The PDK used here is ASAP7 with modified .lib files: the timing, capacitance and power values were changed, while the .lef, .gds and wire RC files are unchanged. All results below are for the modified .lib, and differ from what the original PDK gives.

[config.mk]
export PLATFORM = asap7
export DESIGN_NAME = switch_allocator
export DESIGN_NICKNAME = d
export VERILOG_FILES = /design/src/rtl/switch_allocator.sv
export SDC_FILE = /design/constraint.sdc
export NUM_CORES = 1
export LEC_CHECK = 0
export BC_NLDM_LIB_FILES = /design/modified/asap7sc7p5t_AO_RVT_FF_nldm_211120.lib /design/modified/asap7sc7p5t_INVBUF_RVT_FF_nldm_220122.lib /design/modified/asap7sc7p5t_OA_RVT_FF_nldm_211120.lib /design/modified/asap7sc7p5t_SIMPLE_RVT_FF_nldm_211120.lib /design/modified/asap7sc7p5t_SEQ_RVT_FF_nldm_220123.lib
export BUFFER_PORTS_ARGS = -buffer_cell BUFx4_ASAP7_75t_R
export CAP_MARGIN = 20
export CORE_ASPECT_RATIO = 1.25
export CORE_UTILIZATION = 48
export CORNER = BC
export CTS_BUF_LIST = BUFx2_ASAP7_75t_R BUFx4_ASAP7_75t_R BUFx8_ASAP7_75t_R
export CTS_CLUSTER_SIZE = 30
export DETAILED_ROUTE_END_ITERATION = 8
export GPL_ROUTABILITY_DRIVEN = 0
export PLACE_DENSITY = 0.8
export SETUP_SLACK_MARGIN = 30.0
export SLEW_MARGIN = 20
export SYNTH_ARGS = -nofsm -noshare
export SYNTH_HDL_FRONTEND = slang
export SYNTH_SLANG_ARGS = --single-unit
export TNS_END_PERCENT = 20
[constraint.sdc]
# times in ps, capacitances in fF
create_clock -name clk -period 901 [get_ports clk]
set_input_delay 45.05 -clock clk [delete_from_list [all_inputs] [get_ports clk]]
set_output_delay 45.05 -clock clk [all_outputs]
set_load 2 [all_outputs]
[src/rtl/switch_allocator.sv]
// -----------------------------------------------------------------------------
// switch_allocator
//
// Switch allocator and output-credit scheduler for a 5-port mesh router
// (port index 0=N, 1=S, 2=E, 3=W, 4=L). Each output runs its own round-robin
// arbiter over the inputs whose head flit is routed to it. An output only
// arbitrates while it holds a downstream credit. The winners are registered
// into pop, crossbar-select and output-enable strobes.
//
// Parameters
//   CREDITS  downstream buffer depth per output (1..7); credit reset value
//   PORT_EN  bit p = 1 when port p exists (as both input and output)
//
// Ports
//   clk           router clock, rising edge
//   rst           asynchronous active-low reset
//   req_valid_i   [5]   input i holds a valid head flit
//   req_port_i    [15]  3-bit routed destination per input
//   credit_inc_i  [5]   per output: downstream freed one slot (pulse)
//   pop_o         [5]   registered: dequeue head flit of input i
//   port_en_o     [5]   registered: output o transmits this cycle
//   port_sel_o    [15]  registered: 3-bit source input per output (crossbar)
//   credit_cnt_o  [15]  3-bit current credit count per output
//   err_o               sticky protocol-error flag (cleared by reset only)
// -----------------------------------------------------------------------------
module switch_allocator #(
  parameter int unsigned CREDITS = 4,
  parameter logic [4:0]  PORT_EN = 5'b11111
) (
  input  logic        clk,
  input  logic        rst,
  input  logic [4:0]  req_valid_i,
  input  logic [14:0] req_port_i,
  input  logic [4:0]  credit_inc_i,
  output logic [4:0]  pop_o,
  output logic [4:0]  port_en_o,
  output logic [14:0] port_sel_o,
  output logic [14:0] credit_cnt_o,
  output logic        err_o
);

  localparam int         NP       = 5;
  localparam logic [2:0] CRED_MAX = 3'(CREDITS);
  // Destination codes 5..7 and disabled ports read as "not a legal target".
  localparam logic [7:0] DEST_OK  = {3'b000, PORT_EN};

  logic [2:0] ptr_q    [NP];
  logic [2:0] credit_q [NP];
  logic [2:0] credit_d [NP];
  logic [2:0] dest     [NP];
  logic [4:0] req_mat  [NP];  // req_mat[o][i]: input i requests output o
  logic [2:0] winner   [NP];
  logic [4:0] grant;
  logic [4:0] pop_d;
  logic       req_err;
  logic       cred_err;

  // (base + off) mod 5 for base in 0..4, off in 0..4.
  function automatic logic [2:0] wrap5(input logic [2:0] base, input int unsigned off);
    int unsigned s;
    s = base + off;
    if (s >= 5) s = s - 5;
    return s[2:0];
  endfunction

  // Request matrix and illegal-destination detection. An input whose flit
  // was popped at the last edge is masked: its head is still being consumed.
  always_comb begin
    // NOTE: every combinational output gets a default first so no path
    // leaves it unassigned, which would otherwise infer a latch.
    req_err = 1'b0;
    for (int i = 0; i < NP; i++) begin
      dest[i] = req_port_i[i*3 +: 3];
      if (req_valid_i[i] && PORT_EN[i] && !DEST_OK[dest[i]]) req_err = 1'b1;
    end
    for (int o = 0; o < NP; o++) begin
      req_mat[o] = '0;
      for (int i = 0; i < NP; i++) begin
        req_mat[o][i] = req_valid_i[i] && PORT_EN[i] && DEST_OK[dest[i]] &&
                        !pop_o[i] && (dest[i] == 3'(o));
      end
    end
  end

  // Per-output round-robin: first requester scanning from ptr upward, mod 5.
  // Outputs with zero credits do not arbitrate at all.
  always_comb begin : arb
    logic [2:0] cand;
    cand = '0;
    for (int o = 0; o < NP; o++) begin
      grant[o]  = 1'b0;
      winner[o] = '0;
      if (credit_q[o] != 3'd0) begin
        for (int k = 0; k < NP; k++) begin
          cand = wrap5(ptr_q[o], k);
          if (!grant[o] && req_mat[o][cand]) begin
            grant[o]  = 1'b1;
            winner[o] = cand;
          end
        end
      end
    end
  end

  // Each input names exactly one output, so at most one grant lands on it.
  always_comb begin
    for (int i = 0; i < NP; i++) begin
      pop_d[i] = 1'b0;
      for (int o = 0; o < NP; o++) begin
        if (grant[o] && (winner[o] == 3'(i))) pop_d[i] = 1'b1;
      end
    end
  end

  // Credit bookkeeping: a grant and a return in the same cycle cancel out.
  // A return into a full counter is a protocol error and is dropped.
  always_comb begin
    cred_err = 1'b0;
    for (int o = 0; o < NP; o++) begin
      credit_d[o]            = credit_q[o];
      credit_cnt_o[o*3 +: 3] = credit_q[o];
      if (grant[o] && !credit_inc_i[o]) begin
        credit_d[o] = credit_q[o] - 3'd1;
      end else if (!grant[o] && credit_inc_i[o]) begin
        if (credit_q[o] >= CRED_MAX) cred_err = 1'b1;
        else                         credit_d[o] = credit_q[o] + 3'd1;
      end
    end
  end

  // NOTE: sequential state uses non-blocking assignments so every register
  // samples pre-edge values regardless of statement order.
  always_ff @(posedge clk or negedge rst) begin
    if (!rst) begin
      pop_o      <= '0;
      port_en_o  <= '0;
      port_sel_o <= '0;
      err_o      <= 1'b0;
      // NOTE: pointer and credit arrays are reset explicitly; they are
      // control state and the arbiter must start from a known position.
      for (int o = 0; o < NP; o++) begin
        ptr_q[o]    <= '0;
        credit_q[o] <= CRED_MAX;
      end
    end else begin
      pop_o     <= pop_d;
      port_en_o <= grant;
      err_o     <= err_o | req_err | cred_err;
      for (int o = 0; o < NP; o++) begin
        credit_q[o] <= credit_d[o];
        if (grant[o]) begin
          ptr_q[o]               <= wrap5(winner[o], 1);
          port_sel_o[o*3 +: 3]   <= winner[o];
        end
      end
    end
  end

endmodule

[asap7_excerpts/config.mk]
# Excerpt of asap7/config.mk
# A value set with ?= is a default, which the design's own settings replace.
export DONT_USE_CELLS          = *x1p*_ASAP7* *xp*_ASAP7*
export DONT_USE_CELLS          += SDF* ICG*
export MIN_ROUTING_LAYER       ?= M2
export MIN_CLK_ROUTING_LAYER   ?= M4
export MAX_ROUTING_LAYER       ?= M7
[asap7_excerpts/tech.lef]
# Excerpt of asap7/lef/asap7_tech_1x_201209.lef
LAYER M2
  TYPE ROUTING ;
  DIRECTION HORIZONTAL ;
  WIDTH 0.018 ;
  PITCH 0.045 0.036 ;
END M2
LAYER M3
  TYPE ROUTING ;
  DIRECTION VERTICAL ;
  PITCH 0.036 ;
  WIDTH 0.018 ;
END M3
LAYER M4
  TYPE ROUTING ;
  DIRECTION HORIZONTAL ;
  PITCH 0.048 ;
  WIDTH 0.024 ;
END M4
LAYER M5
  TYPE ROUTING ;
  DIRECTION VERTICAL ;
  PITCH 0.048 ;
  WIDTH 0.024 ;
END M5
LAYER M6
  TYPE ROUTING ;
  DIRECTION HORIZONTAL ;
  PITCH 0.064 ;
  WIDTH 0.032 ;
END M6
LAYER M7
  TYPE ROUTING ;
  DIRECTION VERTICAL ;
  PITCH 0.064 ;
  WIDTH 0.032 ;
  TYPE ROUTING ;
  DIRECTION VERTICAL ;
END M7
# Excerpt of asap7/lef/asap7sc7p5t_28_R_1x_220121a.lef
SITE asap7sc7p5t
  CLASS CORE ;
  SIZE 0.054 BY 0.270 ;
END asap7sc7p5t
[asap7_excerpts/setRC.tcl]
# Excerpt of asap7/setRC.tcl
# Resistance in kohm and capacitance in fF, per um of wire. Final timing uses extracted values instead.
set_layer_rc -layer M2 -resistance 4.62311E-02 -capacitance 1.84542E-01
set_layer_rc -layer M3 -resistance 3.63251E-02 -capacitance 1.53955E-01
set_layer_rc -layer M4 -resistance 2.03083E-02 -capacitance 1.89434E-01
set_layer_rc -layer M5 -resistance 1.93005E-02 -capacitance 1.71593E-01
set_layer_rc -layer M6 -resistance 1.18619E-02 -capacitance 1.76146E-01
set_layer_rc -layer M7 -resistance 1.25311E-02 -capacitance 1.47030E-01
set_wire_rc -signal -resistance 3.23151E-02 -capacitance 1.73323E-01
set_wire_rc -clock -resistance 5.13971E-02 -capacitance 1.44549E-01
[asap7_excerpts/modified/cells.lib]
/* Modified .lib (not the original ASAP7 values) */
/* Excerpt of the modified library that the flow read. Cells: for some kinds of gate, the type with
   the most instances after synthesis of the first run. Some cells of the worst setup path after
   layout of the first run are included. Delay tables are given for some arcs of that path, cut to
   the rows and columns near its slews and loads. The other tables are samples, cut to their first
   index points. Units and nominal conditions, the same in each file, are given once. Everything
   else is left out. */
/* /design/modified/asap7sc7p5t_AO_RVT_FF_nldm_211120.lib (modified) */
library (asap7sc7p5t_AO_RVT_FF_nldm_211120) {
  delay_model : table_lookup;
  capacitive_load_unit (1,ff);
  leakage_power_unit : "1pW";
  time_unit : "1ps";
  voltage_unit : "1V";
  nom_voltage : 0.77;
  lu_table_template (delay_template_7x7_x1) {
    variable_1 : input_net_transition;
    variable_2 : total_output_net_capacitance;
  }
  power_lut_template (power_template_7x7_x1) {
    variable_1 : input_transition_time;
    variable_2 : total_output_net_capacitance;
  }
  cell (AO21x1_ASAP7_75t_R) {
    area : 0.08748;
    leakage_power () {
      value : 129.584;
    }
    pin (Y) {
      direction : output;
      function : "(A1 * A2) + (B)";
      timing () {
        related_pin : "A2";
        timing_sense : positive_unate;
        timing_type : combinational;
        cell_fall (delay_template_7x7_x1) {
          index_1 ("20, 40");
          index_2 ("0.72, 1.44");
          values ( \
            "15.392, 17.3215", \
            "18.6299, 20.6147" \
          );
        }
      }
      internal_power () {
        related_pin : "B";
        when : "(!A1 * !A2)";
        rise_power (power_template_7x7_x1) {
          index_1 ("5, 10");
          index_2 ("0.72, 1.44, 2.88");
          values ( \
            "0.0834572, 0.0873834, 0.0907883", \
            "0.0794499, 0.0826807, 0.0862049" \
          );
        }
      }
    }
    pin (A1) {
      direction : input;
      capacitance : 0.632408;
    }
    pin (A2) {
      direction : input;
      capacitance : 0.646856;
    }
    pin (B) {
      direction : input;
      capacitance : 0.647152;
    }
  }
}
/* /design/modified/asap7sc7p5t_INVBUF_RVT_FF_nldm_220122.lib (modified) */
library (asap7sc7p5t_INVBUF_RVT_FF_nldm_211120) {
  lu_table_template (delay_template_7x7_x1) {
    variable_1 : input_net_transition;
    variable_2 : total_output_net_capacitance;
  }
  cell (BUFx2_ASAP7_75t_R) {
    area : 0.0729;
    leakage_power () {
      value : 153.082;
    }
    pin (Y) {
      direction : output;
      function : "A";
      timing () {
        related_pin : "A";
        timing_sense : positive_unate;
        timing_type : combinational;
        cell_rise (delay_template_7x7_x1) {
          index_1 ("5, 10");
          index_2 ("1.44, 2.88");
          values ( \
            "15.7846, 18.6293", \
            "17.6812, 20.5187" \
          );
        }
      }
    }
    pin (A) {
      direction : input;
      capacitance : 0.813629;
    }
  }
  cell (INVx1_ASAP7_75t_R) {
    area : 0.04374;
    leakage_power () {
      value : 43.3795;
    }
    pin (Y) {
      direction : output;
      function : "!A";
      timing () {
        related_pin : "A";
        timing_sense : negative_unate;
        timing_type : combinational;
        cell_fall (delay_template_7x7_x1) {
          index_1 ("160, 320");
          index_2 ("11.52, 23.04, 46.08");
          values ( \
            "46.5237, 70.1162, 106.74", \
            "60.6706, 91.8704, 138.974" \
          );
        }
      }
    }
    pin (A) {
      direction : input;
      capacitance : 0.704227;
    }
  }
}
/* /design/modified/asap7sc7p5t_OA_RVT_FF_nldm_211120.lib (modified) */
library (asap7sc7p5t_OA_RVT_FF_nldm_211120) {
  lu_table_template (delay_template_7x7_x1) {
    variable_1 : input_net_transition;
    variable_2 : total_output_net_capacitance;
  }
  cell (OA21x2_ASAP7_75t_R) {
    area : 0.10206;
    leakage_power () {
      value : 182.325;
    }
    pin (Y) {
      direction : output;
      function : "(A1 * B) + (A2 * B)";
      timing () {
        related_pin : "A1";
        timing_sense : positive_unate;
        timing_type : combinational;
        cell_rise (delay_template_7x7_x1) {
          index_1 ("5, 10, 20");
          index_2 ("1.44, 2.88, 5.76");
          values ( \
            "13.5709, 15.7666, 19.5278", \
            "14.839, 17.0352, 20.7934", \
            "17.2702, 19.4438, 23.1944" \
          );
        }
      }
    }
    pin (A1) {
      direction : input;
      capacitance : 0.772946;
    }
    pin (A2) {
      direction : input;
      capacitance : 0.810612;
    }
    pin (B) {
      direction : input;
      capacitance : 0.795401;
    }
  }
}
/* /design/modified/asap7sc7p5t_SIMPLE_RVT_FF_nldm_211120.lib (modified) */
library (asap7sc7p5t_SIMPLE_RVT_FF_nldm_250407) {
  lu_table_template (delay_template_7x7) {
    variable_1 : input_net_transition;
    variable_2 : total_output_net_capacitance;
  }
  power_lut_template (power_template_7x7) {
    variable_1 : input_transition_time;
    variable_2 : total_output_net_capacitance;
  }
  cell (AND2x2_ASAP7_75t_R) {
    area : 0.08748;
    cell_leakage_power : 228.474;
    leakage_power () {
      value : 228.474;
    }
    pin (Y) {
      direction : output;
      function : "(A * B)";
      internal_power () {
        related_pin : "B";
        rise_power (power_template_7x7) {
          index_1 ("5, 10, 20");
          index_2 ("1.44, 2.88");
          values ( \
            "0.490853, 0.507244", \
            "0.483431, 0.497758", \
            "0.47409, 0.482952" \
          );
        }
      }
    }
    pin (A) {
      direction : input;
      capacitance : 0.797393;
    }
    pin (B) {
      direction : input;
      capacitance : 0.813586;
    }
  }
  cell (AND3x1_ASAP7_75t_R) {
    area : 0.08748;
    pin (Y) {
      direction : output;
      function : "(A * B * C)";
      timing () {
        related_pin : "B";
        timing_sense : positive_unate;
        timing_type : combinational;
        cell_rise (delay_template_7x7) {
          index_1 ("20, 40");
          index_2 ("0.72, 1.44");
          values ( \
            "21.733, 24.6317", \
            "24.7302, 27.7072" \
          );
        }
      }
    }
    pin (A) {
      direction : input;
      capacitance : 0.921184;
    }
    pin (B) {
      direction : input;
      capacitance : 0.86355;
    }
    pin (C) {
      direction : input;
      capacitance : 0.910038;
    }
  }
  cell (MAJx2_ASAP7_75t_R) {
    area : 0.13122;
    cell_leakage_power : 267.414;
    leakage_power () {
      value : 267.414;
    }
    pin (Y) {
      direction : output;
      function : "(A * B) + (A * C) + (B * C)";
      timing () {
        related_pin : "A";
        timing_sense : positive_unate;
        timing_type : combinational;
        cell_rise (delay_template_7x7) {
          index_1 ("5, 10, 20");
          index_2 ("1.44, 2.88");
          values ( \
            "14.9038, 17.2096", \
            "16.1991, 18.5013", \
            "18.7614, 21.0568" \
          );
        }
      }
    }
    pin (A) {
      direction : input;
      capacitance : 0.653488;
    }
    pin (B) {
      direction : input;
      capacitance : 1.23819;
    }
    pin (C) {
      direction : input;
      capacitance : 1.06629;
    }
  }
  cell (NAND2x1_ASAP7_75t_R) {
    area : 0.08748;
    cell_leakage_power : 177.445;
    leakage_power () {
      value : 177.445;
    }
    pin (Y) {
      direction : output;
      function : "(!A) + (!B)";
      timing () {
        related_pin : "A";
        timing_sense : negative_unate;
        timing_type : combinational;
        cell_rise (delay_template_7x7) {
          index_1 ("5, 10, 20");
          index_2 ("0.72, 1.44");
          values ( \
            "6.7468, 8.48876", \
            "8.17276, 9.92513", \
            "10.696, 12.7811" \
          );
        }
      }
    }
    pin (A) {
      direction : input;
      capacitance : 1.55373;
    }
    pin (B) {
      direction : input;
      capacitance : 1.55599;
    }
  }
  cell (NOR2x1_ASAP7_75t_R) {
    area : 0.08748;
    cell_leakage_power : 86.2411;
    leakage_power () {
      value : 86.2411;
    }
    pin (Y) {
      direction : output;
      function : "(!A * !B)";
      timing () {
        related_pin : "A";
        timing_sense : negative_unate;
        timing_type : combinational;
        cell_rise (delay_template_7x7) {
          index_1 ("20, 40, 80");
          index_2 ("2.88, 5.76");
          values ( \
            "16.2116, 23.694", \
            "19.708, 28.227", \
            "24.5239, 34.8944" \
          );
        }
      }
    }
    pin (A) {
      direction : input;
      capacitance : 1.42717;
    }
    pin (B) {
      direction : input;
      capacitance : 1.44649;
    }
  }
  cell (OR3x1_ASAP7_75t_R) {
    area : 0.08748;
    cell_leakage_power : 153.622;
    leakage_power () {
      value : 153.622;
    }
    pin (Y) {
      direction : output;
      function : "(A) + (B) + (C)";
      timing () {
        related_pin : "A";
        timing_sense : positive_unate;
        timing_type : combinational;
        cell_rise (delay_template_7x7) {
          index_1 ("5, 10");
          index_2 ("0.72, 1.44");
          values ( \
            "6.98987, 8.44627", \
            "7.97454, 9.43278" \
          );
        }
      }
    }
    pin (A) {
      direction : input;
      capacitance : 0.712528;
    }
    pin (B) {
      direction : input;
      capacitance : 0.668374;
    }
    pin (C) {
      direction : input;
      capacitance : 0.704432;
    }
  }
  cell (TIEHIx1_ASAP7_75t_R) {
    area : 0.04374;
    cell_leakage_power : 1.61726;
    leakage_power () {
      value : 1.61726;
    }
    pin (H) {
      direction : output;
      function : "1";
    }
  }
  cell (XNOR2x2_ASAP7_75t_R) {
    area : 0.16038;
    cell_leakage_power : 203.762;
    leakage_power () {
      value : 203.762;
    }
    pin (Y) {
      direction : output;
      function : "(A * B) + (!A * !B)";
      timing () {
        related_pin : "B";
        timing_sense : non_unate;
        timing_type : combinational;
        cell_rise (delay_template_7x7) {
          index_1 ("5, 10");
          index_2 ("1.44, 2.88");
          values ( \
            "17.4411, 19.396", \
            "18.7033, 20.6521" \
          );
        }
      }
    }
    pin (A) {
      direction : input;
      capacitance : 1.23375;
    }
    pin (B) {
      direction : input;
      capacitance : 1.15635;
    }
  }
}
/* /design/modified/asap7sc7p5t_SEQ_RVT_FF_nldm_220123.lib (modified) */
library (asap7sc7p5t_SEQ_RVT_FF_nldm_220123) {
  lu_table_template (delay_template_7x7) {
    variable_1 : input_net_transition;
    variable_2 : total_output_net_capacitance;
  }
  power_lut_template (passive_power_template_7x1) {
    variable_1 : input_transition_time;
  }
  cell (DFFASRHQNx1_ASAP7_75t_R) {
    area : 0.37908;
    leakage_power () {
      value : 404.223;
    }
    pin (QN) {
      direction : output;
      function : "IQN";
      timing () {
        related_pin : "CLK";
        timing_sense : non_unate;
        timing_type : rising_edge;
        cell_rise (delay_template_7x7) {
          index_1 ("20, 40");
          index_2 ("23.04, 46.08");
          values ( \
            "137.513, 215.244", \
            "142.556, 220.161" \
          );
        }
      }
    }
    pin (CLK) {
      direction : input;
      capacitance : 0.49812;
      internal_power () {
        when : "(!D * !RESETN * !SETN * !QN)";
        rise_power (passive_power_template_7x1) {
          index_1 ("5, 10");
          values ( \
            "0.19401, 0.191203" \
          );
        }
      }
    }
    pin (D) {
      direction : input;
      capacitance : 0.617195;
    }
    pin (RESETN) {
      direction : input;
      capacitance : 0.79488;
    }
    pin (SETN) {
      direction : input;
      capacitance : 1.15282;
    }
    ff (IQN,IQNN) {
      clear : "!SETN";
      clocked_on : "CLK";
      next_state : "!D";
      preset : "!RESETN";
    }
  }
}
Results with the modified .lib:
== Word level (Yosys, flattened, before mapping) ==
Memory sizes are Yosys's and may differ from the RTL's.
Cells that the tools add are included.

* Add/sub/neg operators: 65
* Order comparisons: 65
* Equality and inequality tests: 45
* Mux-type cells: 250
* Bitwise logic cells: 2
* Reduce and logical (&&, ||, !) cells: 160

{| class="wikitable"
|+ Operators by type and width
! kind !! number
|-
| 3-bit 2-to-1 mux || 100
|-
| 1-bit 2-to-1 mux || 125
|-
| 3-bit by 4-bit less-than comparator with 1-bit output (second input constant) || 30
|-
| 4-bit by 3-bit >= comparator with 1-bit output (second input constant) || 25
|-
| 1-bit logical AND || 95
|-
| 3-bit subtractor (second input constant) || 30
|-
| 1-bit binary-select mux with 3-bit select || 25
|-
| 3-bit by 2-bit equality test with 1-bit output (second input constant) || 20
|-
| 3-bit by 1-bit adder with 4-bit output (second input constant) || 10
|-
| 3-bit by 2-bit adder with 4-bit output (second input constant) || 10
|-
| 1-bit logical NOT || 40
|-
| 3-bit by 1-bit equality test with 1-bit output (second input constant) || 10
|-
| 3-bit equality test (second input constant) || 10
|-
| 3-bit >= comparator (second input constant) || 10
|-
| 3-bit logical NOT || 10
|-
| 3-bit by 3-bit adder with 4-bit output (second input constant) || 5
|-
| 3-bit by 1-bit adder with 3-bit output (second input constant) || 5
|-
| 3-bit nonzero test || 5
|-
| 3-bit by 1-bit subtractor with 3-bit output (second input constant) || 5
|-
| 2-bit inequality test (second input constant) || 5
|-
| 2-bit AND reduction || 5
|-
| 2-bit nonzero test || 5
|-
| 1-bit bitwise OR || 2
|}

* Bits in registers: 56
* Memory bits (read-only): 40
* Input bits: 27
* Memories kept: 5

{| class="wikitable"
|+ Memories
! name !! words !! width !! read ports !! clocked after memory_dff !! write ports !! line !! text
|-
| (name not given) || 8 || 1 || 1 || 0 || 0 || 79 || <nowiki>req_mat[o][i] = req_valid_i[i] && PORT_EN[i] && DEST_OK[dest[i]] &&</nowiki>
|-
| (name not given) || 8 || 1 || 1 || 0 || 0 || 79 ||
|-
| (name not given) || 8 || 1 || 1 || 0 || 0 || 79 ||
|-
| (name not given) || 8 || 1 || 1 || 0 || 0 || 79 ||
|-
| (name not given) || 8 || 1 || 1 || 0 || 0 || 79 ||
|}

== Logic depth before layout (Yosys ltp) ==
Gate-level depths: netlist of the first run.

* Depth in word-level cells: 42
* Depth in mapped cells: 14
* Mapped depth without buffers: 12

== Least setup slack after synthesis of the first run ==
No wires, ideal clock.

* Kind: flip-flop to flip-flop
* Start point: register ptr_q[0] (netlist bit)
* End point: register ptr_q[2] (netlist bit)
* Library setup time: 18.8 ps
* Data arrival time: 329.2 ps
* Required time: 882.2 ps
* Path slack: 553.1 ps
* Stages on the path, launching flop included: 12
* Clock period less this slack: 347.9 ps
* Cells stage by stage: DFFASRHQNx1 -> INVx1 -> BUFx3 -> AND3x1 -> OA211x2 -> AND3x2 -> AND4x1 -> AO221x1 -> AO221x1 -> BUFx3 -> AND3x1 -> AO21x1

* Longest elaborated chain between the ends: 26
* Elaborated cells between the ends (all ways): 62

{| class="wikitable"
|+ Ends and longest elaborated chain
! what !! line !! text
|-
| start, declared || 47 || <nowiki>logic [2:0] ptr_q [NP];</nowiki>
|-
| start signal, assigned by index || 152 || <nowiki>ptr_q[o] <= wrap5(winner[o], 1);</nowiki>
|-
| branches (longest 26 deep; another with 3-bit by 1-bit adder with 4-bit output) || n/a ||
|}

Several ways; the timed one is not identified. The select of a mux whose other input is x is not followed.
A chain may end at the register's enable or synchronous reset.

== Final worst setup path of the first run ==
* Start point: register ptr_q[1] (netlist bit)
* End point: register credit_q, in the netlist credit_cnt_o[13]

* Longest elaborated chain between the ends: 27
* Elaborated cells between the ends (all ways): 59

{| class="wikitable"
|+ Ends and longest elaborated chain
! what !! line !! text
|-
| branches (longest 21 deep; another with 3-bit by 1-bit adder with 4-bit output) || n/a ||
|-
| 1-bit 2-to-1 mux * || 96 || <nowiki>if (!grant[o] && req_mat[o][cand]) begin</nowiki>
|-
| 1-bit 2-to-1 mux * || 93 || <nowiki>if (credit_q[o] != 3'd0) begin</nowiki>
|-
| 1-bit logical NOT || 124 || <nowiki>end else if (!grant[o] && credit_inc_i[o]) begin</nowiki>
|-
| 1-bit logical AND || 124 ||
|-
| 2-bit nonzero test (no source line) || n/a ||
|-
| 2-bit AND reduction (no source line) || n/a ||
|-
| end signal, assigned by index || 150 || <nowiki>credit_q[o] <= credit_d[o];</nowiki>
|-
| end, declared || 48 || <nowiki>logic [2:0] credit_q [NP];</nowiki>
|}

Mark *: on every way between the ends. The select of a mux whose other input is x is not followed.

== The excerpt's cells in the synthesized netlist of the first run ==
{| class="wikitable"
|+ Instances and area
! cell !! number !! total area (µm²)
|-
| INVx1 || 85 || 3.718
|-
| AO21x1 || 67 || 5.861
|-
| AND2x2 || 63 || 5.511
|-
| AND3x1 || 60 || 5.249
|-
| NAND2x1 || 60 || 5.249
|-
| DFFASRHQNx1 || 56 || 21.228
|-
| NOR2x1 || 47 || 4.112
|-
| OA21x2 || 34 || 3.470
|-
| OR3x1 || 33 || 2.887
|-
| BUFx2 || 23 || 1.677
|-
| XNOR2x2 || 21 || 3.368
|-
| MAJx2 || 5 || 0.656
|-
| TIEHIx1 || 1 || 0.044
|-
| other types (37) || 325 || 40.168
|-
| total || 880 || 103.197
|}

== Slew, load and delay along the final worst setup path of the first run ==
Loads are pin plus wire capacitance. Wire resistance can move a delay away from a plain table lookup.

* Kind: flip-flop to flip-flop
* Clock arrival at the launching flip-flop: 62.1 ps

{| class="wikitable"
|+ Arc by arc
! cell !! arc !! transitions !! input wire delay (ps) !! slew at the input (ps) !! output load (fF) !! cell delay (ps)
|-
| DFFASRHQNx1 || CLK to QN || rise to rise || 0.0 || 31.7 || 23.54 || 139.9
|-
| INVx1 || A to Y || rise to fall || 5.0 || 196.4 || 16.79 || 60.5
|-
| AND2x2 || B to Y || fall to fall || 1.1 || 86.7 || 1.19 || 34.1
|-
| AO32x1 || B1 to Y || fall to fall || 0.1 || 11.3 || 0.69 || 19.4
|-
| AO21x1 || B to Y || fall to fall || 0.0 || 7.9 || 0.62 || 13.5
|-
| AO32x1 || A3 to Y || fall to fall || 0.0 || 6.0 || 3.27 || 25.9
|-
| NOR2x1 || A to Y || fall to rise || 0.4 || 20.1 || 2.91 || 16.2
|-
| AND3x1 || B to Y || rise to rise || 0.2 || 22.8 || 1.39 || 24.8
|-
| AO21x1 || A2 to Y || rise to rise || 0.1 || 14.7 || 12.46 || 39.9
|-
| NOR2x1 || B to Y || rise to fall || 1.5 || 70.9 || 3.08 || 25.2
|-
| AO21x1 || A2 to Y || fall to fall || 0.2 || 31.0 || 1.13 || 18.3
|-
| XNOR2x2 || B to Y || fall to rise || 0.1 || 8.8 || 0.68 || 17.4
|}

* Data arrival time: 505.8 ps
* Required time: 949.8 ps
* Path slack: 443.9 ps

Results with the modified .lib:
==> qor.yml, run 1 <==
n_antenna_cell: 0
worstSkewPairLatency_ps: 63
ff_latch_area_um2: 21.23
cts_tree: "built"
synthTopCellsByArea: "DFFASRHQNx1, AO21x1, AND2x2"
run_status: "completed"
die_w_um: 15.11
avgSynthCellArea_um2: 0.1173
cts_resized: 0
yosys.area.top_type: "DFFASRHQNx1"
fin_util: 0.5304
worstPathRequired_ps: 950
synth-seq-cells: 56
hold_viol_final: 0
clk_pin_slew_ps: 32
relSlewSlack: 0.3282
antenna_left: 0
cp_max_fo: 21
multiInputGateArea_um2: 73.00
r2r_slack_ps: 444
drtPass1Iterations: 4
num_vias: 9160
syn_area_um2: 103.2
fin_tns_setup_ps: 0
ys.flop_type: "DFFASRHQNx1"
cts_setup_buffers: 0
die-height_um: 18.39
holdCritPathClass: "input pin to async pin"
synth.most_common_cell: "INVx1"
nets: 987
layout-drive-gt1-share: 0.2966
grt_max_degree: 57
syn_to_final_growth_pct: 8.816
finClkSkew_ps: 4.494
grt_pass1_vias: 7833
synthArstFlopShare: 1.000
fillers: 1162
period_share: 0.5073
critical_path.endpoint_type: "register"
reg2reg_from: "ptr_q[1]"
syn_inst: 880
htree_levels: 2
wire_per_inst_um: 2.351
fmax_ghz: 2.188
rows: 60
wl_um: 2541
period_needed_ps: 457.1
die_area_um2: 278.0
rsz0062_at_grt: "false"
design_area_um2: 112.3
overflow: 0
ys_seq_area_frac: 0.2057
portBuffers: 67
cp-start-kind: "register"
cts_buffers: 5
grt_pass1_wl_um: 3945
reg2reg_depth: 11
synth_top_cell_area_share: 0.2057
power.leakage_nw: 132.0
placed_area_um2: 111.2
cts-root-buf: "BUFx4"
reg2reg_to: "credit_cnt_o[13]"
ios: 68
slew_violations: 0
endpoint: "credit_cnt_o[13]"
yosys_warnings: 1
tightest_slew_ps: 215.0
ys_types: 50
cap_violations: 0
drt_first_iter_violations: 315
dp_slack_ps: 458.1
via_per_inst: 8.474
hpwl_um: 1979
hold_buffers: 0
layout_setup_ws_ps: 443.9
drc: 0
startpoint: "ptr_q[1]"
cts_sinks: 56
clk_path_buf_depth: 2
ir_drop_uv: 2178
core_um2: 211.7
cellPowerDensity_mw_per_mm2: 10170
critPathKind: "register to register"
arrival_ps: 506
setup_viol: 0
synth_commonest_cells: "INVx1, AO21x1, AND2x2, AND3x1, NAND2x1"
grtUsageTotal: 0.1079
start_util: 0.4875
[registers in the layout, indices dropped and copies added, names as in the netlist]
register,cells
credit_cnt_o,15
err_o,1
pop_o,5
port_en_o,5
port_sel_o,15
ptr_q,15
[stage by stage]
step           hold slack, ps  power (mW)  cells
4_1_cts                0.1538       1.136   1080
5_1_grt                 9.652       1.182   1081
6_report                6.745       1.142   1081
3_3_place_gp            47.34       1.075   1072
3_5_place_dp            47.82       1.081   1072
2_1_floorplan           12.04      0.9826    935
[worst min-delay path by stage]
stage                         start                to  slack, ps  cells after the start
CTS                             rst     port_sel_o[5]        0.2                      1
global route        credit_inc_i[0]   credit_cnt_o[2]         10                      4
global placement      port_sel_o[3]     port_sel_o[3]         47                      1
floorplan                       rst  credit_cnt_o[11]         12                      0
finish                          rst     port_sel_o[5]          7                      2
detailed placement    port_sel_o[3]     port_sel_o[3]         48                      1
[cells by family (layout without fill, tap and decap cells)]
group           after synthesis  in the layout  synth area share
compound gates              264            264            0.3025
xor+xnor                     23             23           0.03603
fa+ha+maj                     5              5          0.006358
buf+inv                     142            168           0.08647
flops                        56             56            0.2057
other cells                   1             56         0.0004238
simple gates                389            389            0.3625
[area by class of cell]
| type | instances | share of cell area |
|---|---|---|
| tap | 120 | 0.03116 |
| timing repair buffer | 68 | 0.06154 |
| inverter | 92 | 0.03726 |
| clock buffer | 5 | 0.004544 |
| sequential | 56 | 0.1890 |
| tie | 56 | 0.02181 |
| multi-input combinational | 681 | 0.6501 |
| clock inverter | 3 | 0.004544 |
[routing by layer]
layer / share of wire / vias to the layer above / routed length (µm) / global-route usage
M7: 0 / - / 0 / 0
M6: 0 / 0 / 0 / 0
M5: 0.034 / 0 / 86 / 0.02836
M4: 0.11 / 86 / 290 / 0.02222
M3: 0.53 / 730 / 1339 / 0.2326
M2: 0.32 / 4990 / 825 / 0.2388
M1: - / 3354 / - / -
[critical path, cell delays in order, from the launching register on]
cell and delay (ps):
DFFASRHQNx1 140, INVx1 60, AND2x2 34, AO32x1 19
AO21x1 13, AO32x1 26, NOR2x1 16, AND3x1 25
AO21x1 40, NOR2x1 25, AO21x1 18, XNOR2x2 17
[cells in the final DEF (no fill, tap or decap), types with 3 or more instances in the layout]
cell	n
OAI21x1	23
NOR2x1	47
NAND3x1	3
INVx1	85
AO22x1	12
OR5x1	23
OR2x2	21
OA31x2	4
AO32x1	26
OA22x2	6
XNOR2x2	21
AO221x1	10
NAND2x1	60
OR3x1	33
MAJx2	5
OA21x2	34
AO21x1	67
AND2x2	63
AND2x4	3
DFFASRHQNx1	56
OA211x2	25
AOI22x1	11
AOI211x1	10
OR4x1	23
AND4x1	20
AND5x1	19
BUFx4	72
INVx2	5
AND3x1	60
TIEHIx1	56
OAI22x1	3
AO211x2	3
NOR3x1	6
AND3x2	4
AOI21x1	20
[where the power goes]
group          internal, mW  leakage, nW  switching (mW)
Combinational         0.343          117           0.539
Sequential           0.0951         13.8           0.111
Clock                0.0160         1.05          0.0374
Total                 0.454          132           0.688
(Power assumes the default switching activity.)
==> run 2: changes to the inputs <==
Settings changed: ABC_AREA set to 1, PLACE_DENSITY 0.8 to 0.83.
Clock period 901 ps to 400 ps, I/O delays scaled along.
Results with the modified .lib:
==> run 2 against run 1 <==
Against the previous run:
- setup slack worse by 400 ps
- clock skew increased by 0.78 ps
- synthesized area grew 0.68%
- utilization increased by 1.7 points
- highest routed layer unchanged
==> qor.yml, run 2 <==
cap_violations: 0
fin_tns_setup_ps: 0
n_antenna_cell: 0
path_cells: "NAND2x2 > INVx2 > AOI21x1 > AOI21x1 > AOI22x1 > OAI21x1 > OR4x1 > OAI21x1 > NAND2x1 > NOR2x1 > NOR2x1 > XOR2x2"
synth-seq-cells: 56
reg2reg_from: "ptr_q[1]"
start_util: 0.4888
placed_area_um2: 114.6
cts_tree: "built"
path_buf_inv: 1
core_um2: 212.6
ys_types: 39
fillers: 1181
wl_um: 2257
cp-start-kind: "register"
die-height_um: 18.45
yosys_warnings: 1
run_status: "completed"
grt_pass1_wl_um: 3612
overflow: 0
arrival_ps: 405
r2r_slack_ps: 42
wl_m4_um: 231
clk_pin_slew_ps: 29
tightest_slew_ps: 196.5
ys.flop_type: "DFFASRHQNx1"
rows: 60
period_needed_ps: 357.7
layout-drive-gt1-share: 0.1832
setup_viol: 0
critPathKind: "register to register"
via_per_inst: 6.795
hold_viol_final: 0
critPathTopFamily: "flip-flops"
relSlewSlack: 0.3861
grt_max_degree: 46
cts_buffers: 5
min-delay-start: "credit_inc_i[4]"
antenna_left: 0
fmax_ghz: 2.796
layout_commonest_cell: "INVx1"
cts_sinks: 56
synth.most_common_cell: "INVx1"
slowest_stage: "DFFASRHQNx1"
clk_path_buf_depth: 2
syn_to_final_growth_pct: 12.00
hpwl_um: 1871
worstSkewPairLatency_ps: 59
synthArstFlopShare: 1.000
worstPathRequired_ps: 447
drc: 0
synth_commonest_cells: "INVx1, NAND2x1, AOI21x1, NOR2x1, DFFASRHQNx1"
nets: 1145
finClkSkew_ps: 5.278
slew_violations: 0
design_area_um2: 116.4
ys_seq_area_frac: 0.2043
cp_max_fo: 11
die_area_um2: 279.7
period_share: 0.8941
holdWs_ps: 6.490
htree_levels: 2
cts-root-buf: "BUFx4"
rsz0062_at_grt: "false"
wl_m2_um: 744
syn_area_um2: 103.9
synth_top_cell_area_share: 0.2043
grt_pass1_vias: 7764
die_w_um: 15.16
critical_path.endpoint_type: "register"
num_vias: 8419
wire_per_inst_um: 1.822
avgSynthCellArea_um2: 0.1043
ios: 68
final_cell_mix: "INVx1, NAND2x1, AOI21x1"
yosys.area.top_type: "DFFASRHQNx1"
startpoint: "ptr_q[1]"
grtUsageTotal: 0.09790
synthTopCellsByArea: "DFFASRHQNx1, NAND2x1, AOI21x1"
syn_inst: 996
drt_first_iter_violations: 124
wl_m3_um: 1227
drtPass1Iterations: 4
portBuffers: 67
holdCritPathClass: "input pin to register"
critical_path.max_stage_delay_ps: 114
-- run 2: changes by cell type in the layout (fill, tap and decap cells not counted), sizes merged, moves of 18 or more --
cell,previous run,this run
INV,94,244
NAND2,60,155
AOI21,20,101
AND3,66,8
AND2,66,12
NOR2,47,94
OR4,23,53
AO32,26,1
OA211,25,3
AND5,21,0
XOR2,0,21
AND4,20,0
OR3,33,51
XNOR2,23,5
-- run 2: worst reg2reg max path: cells and delay by family (launching register included) --
kind | cells | stage delay (ps)
buffers and inverters | 1 | 8
xor gates and xnor gates | 1 | 22
DFF | 1 | 114
AOI/OAI and AO/OA | 5 | 96
and+or+nand+nor | 5 | 107
-- run 2: layout make-up --
type                       count  area (µm²)  area share
clock buffer                   5      0.5103    0.004385
clock inverter                 3      0.4520    0.003884
inverter                     242       10.88     0.09347
multi-input combinational    674       69.27      0.5953
sequential                    56       21.23      0.1824
tap                          120       3.499     0.03007
tie                           56       2.449     0.02105
timing repair buffer          83       8.077     0.06941
-- run 2: path summary, 6_finish.rpt --
| kind | endpoint | cells past startpoint |
|---|---|---|
| setup / recovery | credit_cnt_o[12] | 12 |
| hold / removal | credit_cnt_o[14] | 4 |
| hold reg to reg | port_sel_o[1] | 2 |
| setup reg to reg | credit_cnt_o[12] | 12 |
| max in group asynchronous | port_sel_o[0] | 5 |
| min in group asynchronous | credit_cnt_o[11] | 4 |
-- run 2: repair_timing --
action | CTS | global route
endpoints found under the hold margin | 61 | 0
setup buffers | 0 | 0
gates resized for setup | 0 | 0
hold buffers | 11 | 0
-- run 2: kinds of logic after synthesis --
logic type / share of synthesized area
buffers and inverters: 0.1285
other: 0.0004210
flip-flops: 0.2043
AND/OR/NAND/NOR: 0.3712
XOR/XNOR: 0.04042
AO/OA/AOI/OAI: 0.2551
-- run 2: through the flow --
step	instances	worst slack (ps)	util
2_1_floorplan	1051	96.86	-
6_report	1239	42.34	0.5474
3_3_place_gp	1220	55.02	0.5391
5_1_grt	1239	34.88	0.5474
4_1_cts	1239	47.25	0.5474
3_5_place_dp	1220	50.55	0.5391
-- run 2: per-layer routing --
layer  share of wire  up-vias  global-route usage
M4              0.10       58             0.01888
M6                 0        0                   0
M7                 0        -                   0
M1                 -     3363                   -
M3              0.54      467              0.2223
M2              0.33     4531              0.2096
M5             0.024        0             0.02041
Power of run 2 is not shown: default switching activity piles up to over one toggle a cycle in this logic, so the estimate is an artifact.
==> run 3: changes to the inputs <==
Settings changed: ABC_AREA 1 to 0.
Results with the modified .lib:
==> run 3 against run 2 <==
Against the previous run:
- clock skew up 0.52 ps
- sequential share of layout area about the same
- sequential cell count unchanged
- register-to-register slack worse by 11 ps
- cell area down 0.23%
- die area down 0.60%
- global-route usage up 1.2 points
- clock-buffer cell count unchanged
- final cell count down 9.5%
- critical endpoint is now pop_o[0]
- non-clock buffer count up 25
==> qor.yml, run 3 (synthesized netlist as in run 1, its figures left out) <==
wire_per_inst_um: 2.305
period_needed_ps: 368.2
critPathTopFamily: "compound AO/OA/AOI/OAI gates"
cts-root-buf: "BUFx4"
critPathKind: "register to register"
slew_violations: 0
ir_drop_uv: 6463
worstPathRequired_ps: 446
reg2reg_from: "ptr_q[6]"
die_w_um: 15.11
clk_pin_slew_ps: 30
critical_path.max_stage_delay_ps: 64
path_cells: "BUFx6f > INVx1 > AND2x2 > AO22x1 > OA211x2 > AO21x1 > AND3x4 > AO21x2 > INVx2 > AND2x2 > AO33x2 > AO211x2"
setup_viol: 0
layout_setup_ws_ps: 31.79
hold_viol_final: 0
startpoint: "ptr_q[6]"
syn_to_final_growth_pct: 12.50
ios: 68
crit_cells: 12
die_area_um2: 278.0
finClkSkew_ps: 5.796
run_status: "completed"
clk_path_buf_depth: 2
dp_slack_ps: 29.21
drtPass1Iterations: 4
critical_path.endpoint_type: "register"
crit_top_cell: "AND2x2"
via_per_inst: 8.288
fin_util: 0.5484
slowest_stage: "DFFASRHQNx1"
antenna_left: 0
core_um2: 211.7
rsz0062_at_grt: "true"
wl_um: 2584
grt_pass1_wl_um: 4024
num_vias: 9291
holdWs_ps: 4.002
grt_pass1_vias: 8110
start_util: 0.4875
power.leakage_nw: 138.8
cp_max_fo: 19
cts_buffers: 5
period_share: 0.9205
layout-drive-gt1-share: 0.3247
drt_first_iter_violations: 293
reg2reg_to: "pop_o[0]"
fillers: 1122
drc: 0
overflow: 0
htree_levels: 2
reg2reg_depth: 12
cap_violations: 0
relSlewSlack: 0.3504
n_antenna_cell: 0
rows: 60
cp-start-kind: "register"
final_cell_mix: "INVx1, BUFx4, AO21x1"
cts_sinks: 56
tightest_slew_ps: 207.9
r2r_slack_ps: 32
holdCritPathClass: "input pin to register"
arrival_ps: 414
die-height_um: 18.39
nets: 1027
endpoint: "pop_o[0]"
cts_tree: "built"
path_buf_inv: 3
fin_tns_setup_ps: 0
grtUsageTotal: 0.1101
fmax_ghz: 2.716
portBuffers: 67
layout_commonest_cell: "INVx1"
hpwl_um: 2030
grt_max_degree: 52
cellPowerDensity_mw_per_mm2: 22730
worstSkewPairLatency_ps: 62
## run 3: metal layers
| layer | track usage | wire length [µm] | up-vias |
|---|---|---|---|
| M1 | - | - | 3434 |
| M2 | 0.2444 | 811 | 4949 |
| M3 | 0.2413 | 1353 | 807 |
| M4 | 0.02151 | 335 | 97 |
| M5 | 0.02428 | 80 | 4 |
| M6 | 0 | 3 | 0 |
| M7 | 0 | 0 | - |
## run 3: worst min path at each step
stage                               start          endpoint  slack, ps  depth (start not counted)
after floorplan                       rst  credit_cnt_o[11]        -13                          0
after global routing      credit_inc_i[4]  credit_cnt_o[14]          2                          5
after CTS                             rst   credit_cnt_o[5]        0.3                          4
after global placement                rst   credit_cnt_o[4]         46                          1
final                     credit_inc_i[0]   credit_cnt_o[2]          4                          5
after detailed placement              rst   credit_cnt_o[4]         47                          1
## run 3: area by class of cell
type                       count  area [µm²]  share of cell area
multi-input combinational    681       73.06              0.6293
sequential                    56       21.23              0.1828
timing repair buffer         108       10.67             0.09193
inverter                      92       4.184             0.03604
tap                          120       3.499             0.03014
tie                           56       2.449             0.02110
clock buffer                   5      0.5103            0.004395
clock inverter                 3      0.4957            0.004270
## run 3: through the flow
stage	std cells	area, µm²	power, mW
floorplan	935	105.6	2.213
global placement	1095	113.4	2.469
detailed placement	1095	113.4	2.487
CTS	1113	115.3	2.610
global route	1121	116.1	2.735
finish	1121	116.1	2.639
## run 3: tightest hold or removal path, cell delays in order
cell	delay [ps]
BUFx2	13
BUFx4	23
AND3x1	14
NOR2x1	8
OAI22x1	5
## run 3: repair_timing
action,in CTS,in global routing
setup buffers,1,7
setup endpoints to repair,3,16
resized for setup,0,1
endpoints found under the hold margin,67,1
hold buffers,9,1
## run 3: power breakdown
group / switching (mW) / internal, mW / total [mW]
Sequential: 0.107 / 0.214 / 0.321
Clock: 0.0784 / 0.0346 / 0.113
Combinational: 1.39 / 0.818 / 2.20
Total: 1.57 / 1.07 / 2.64
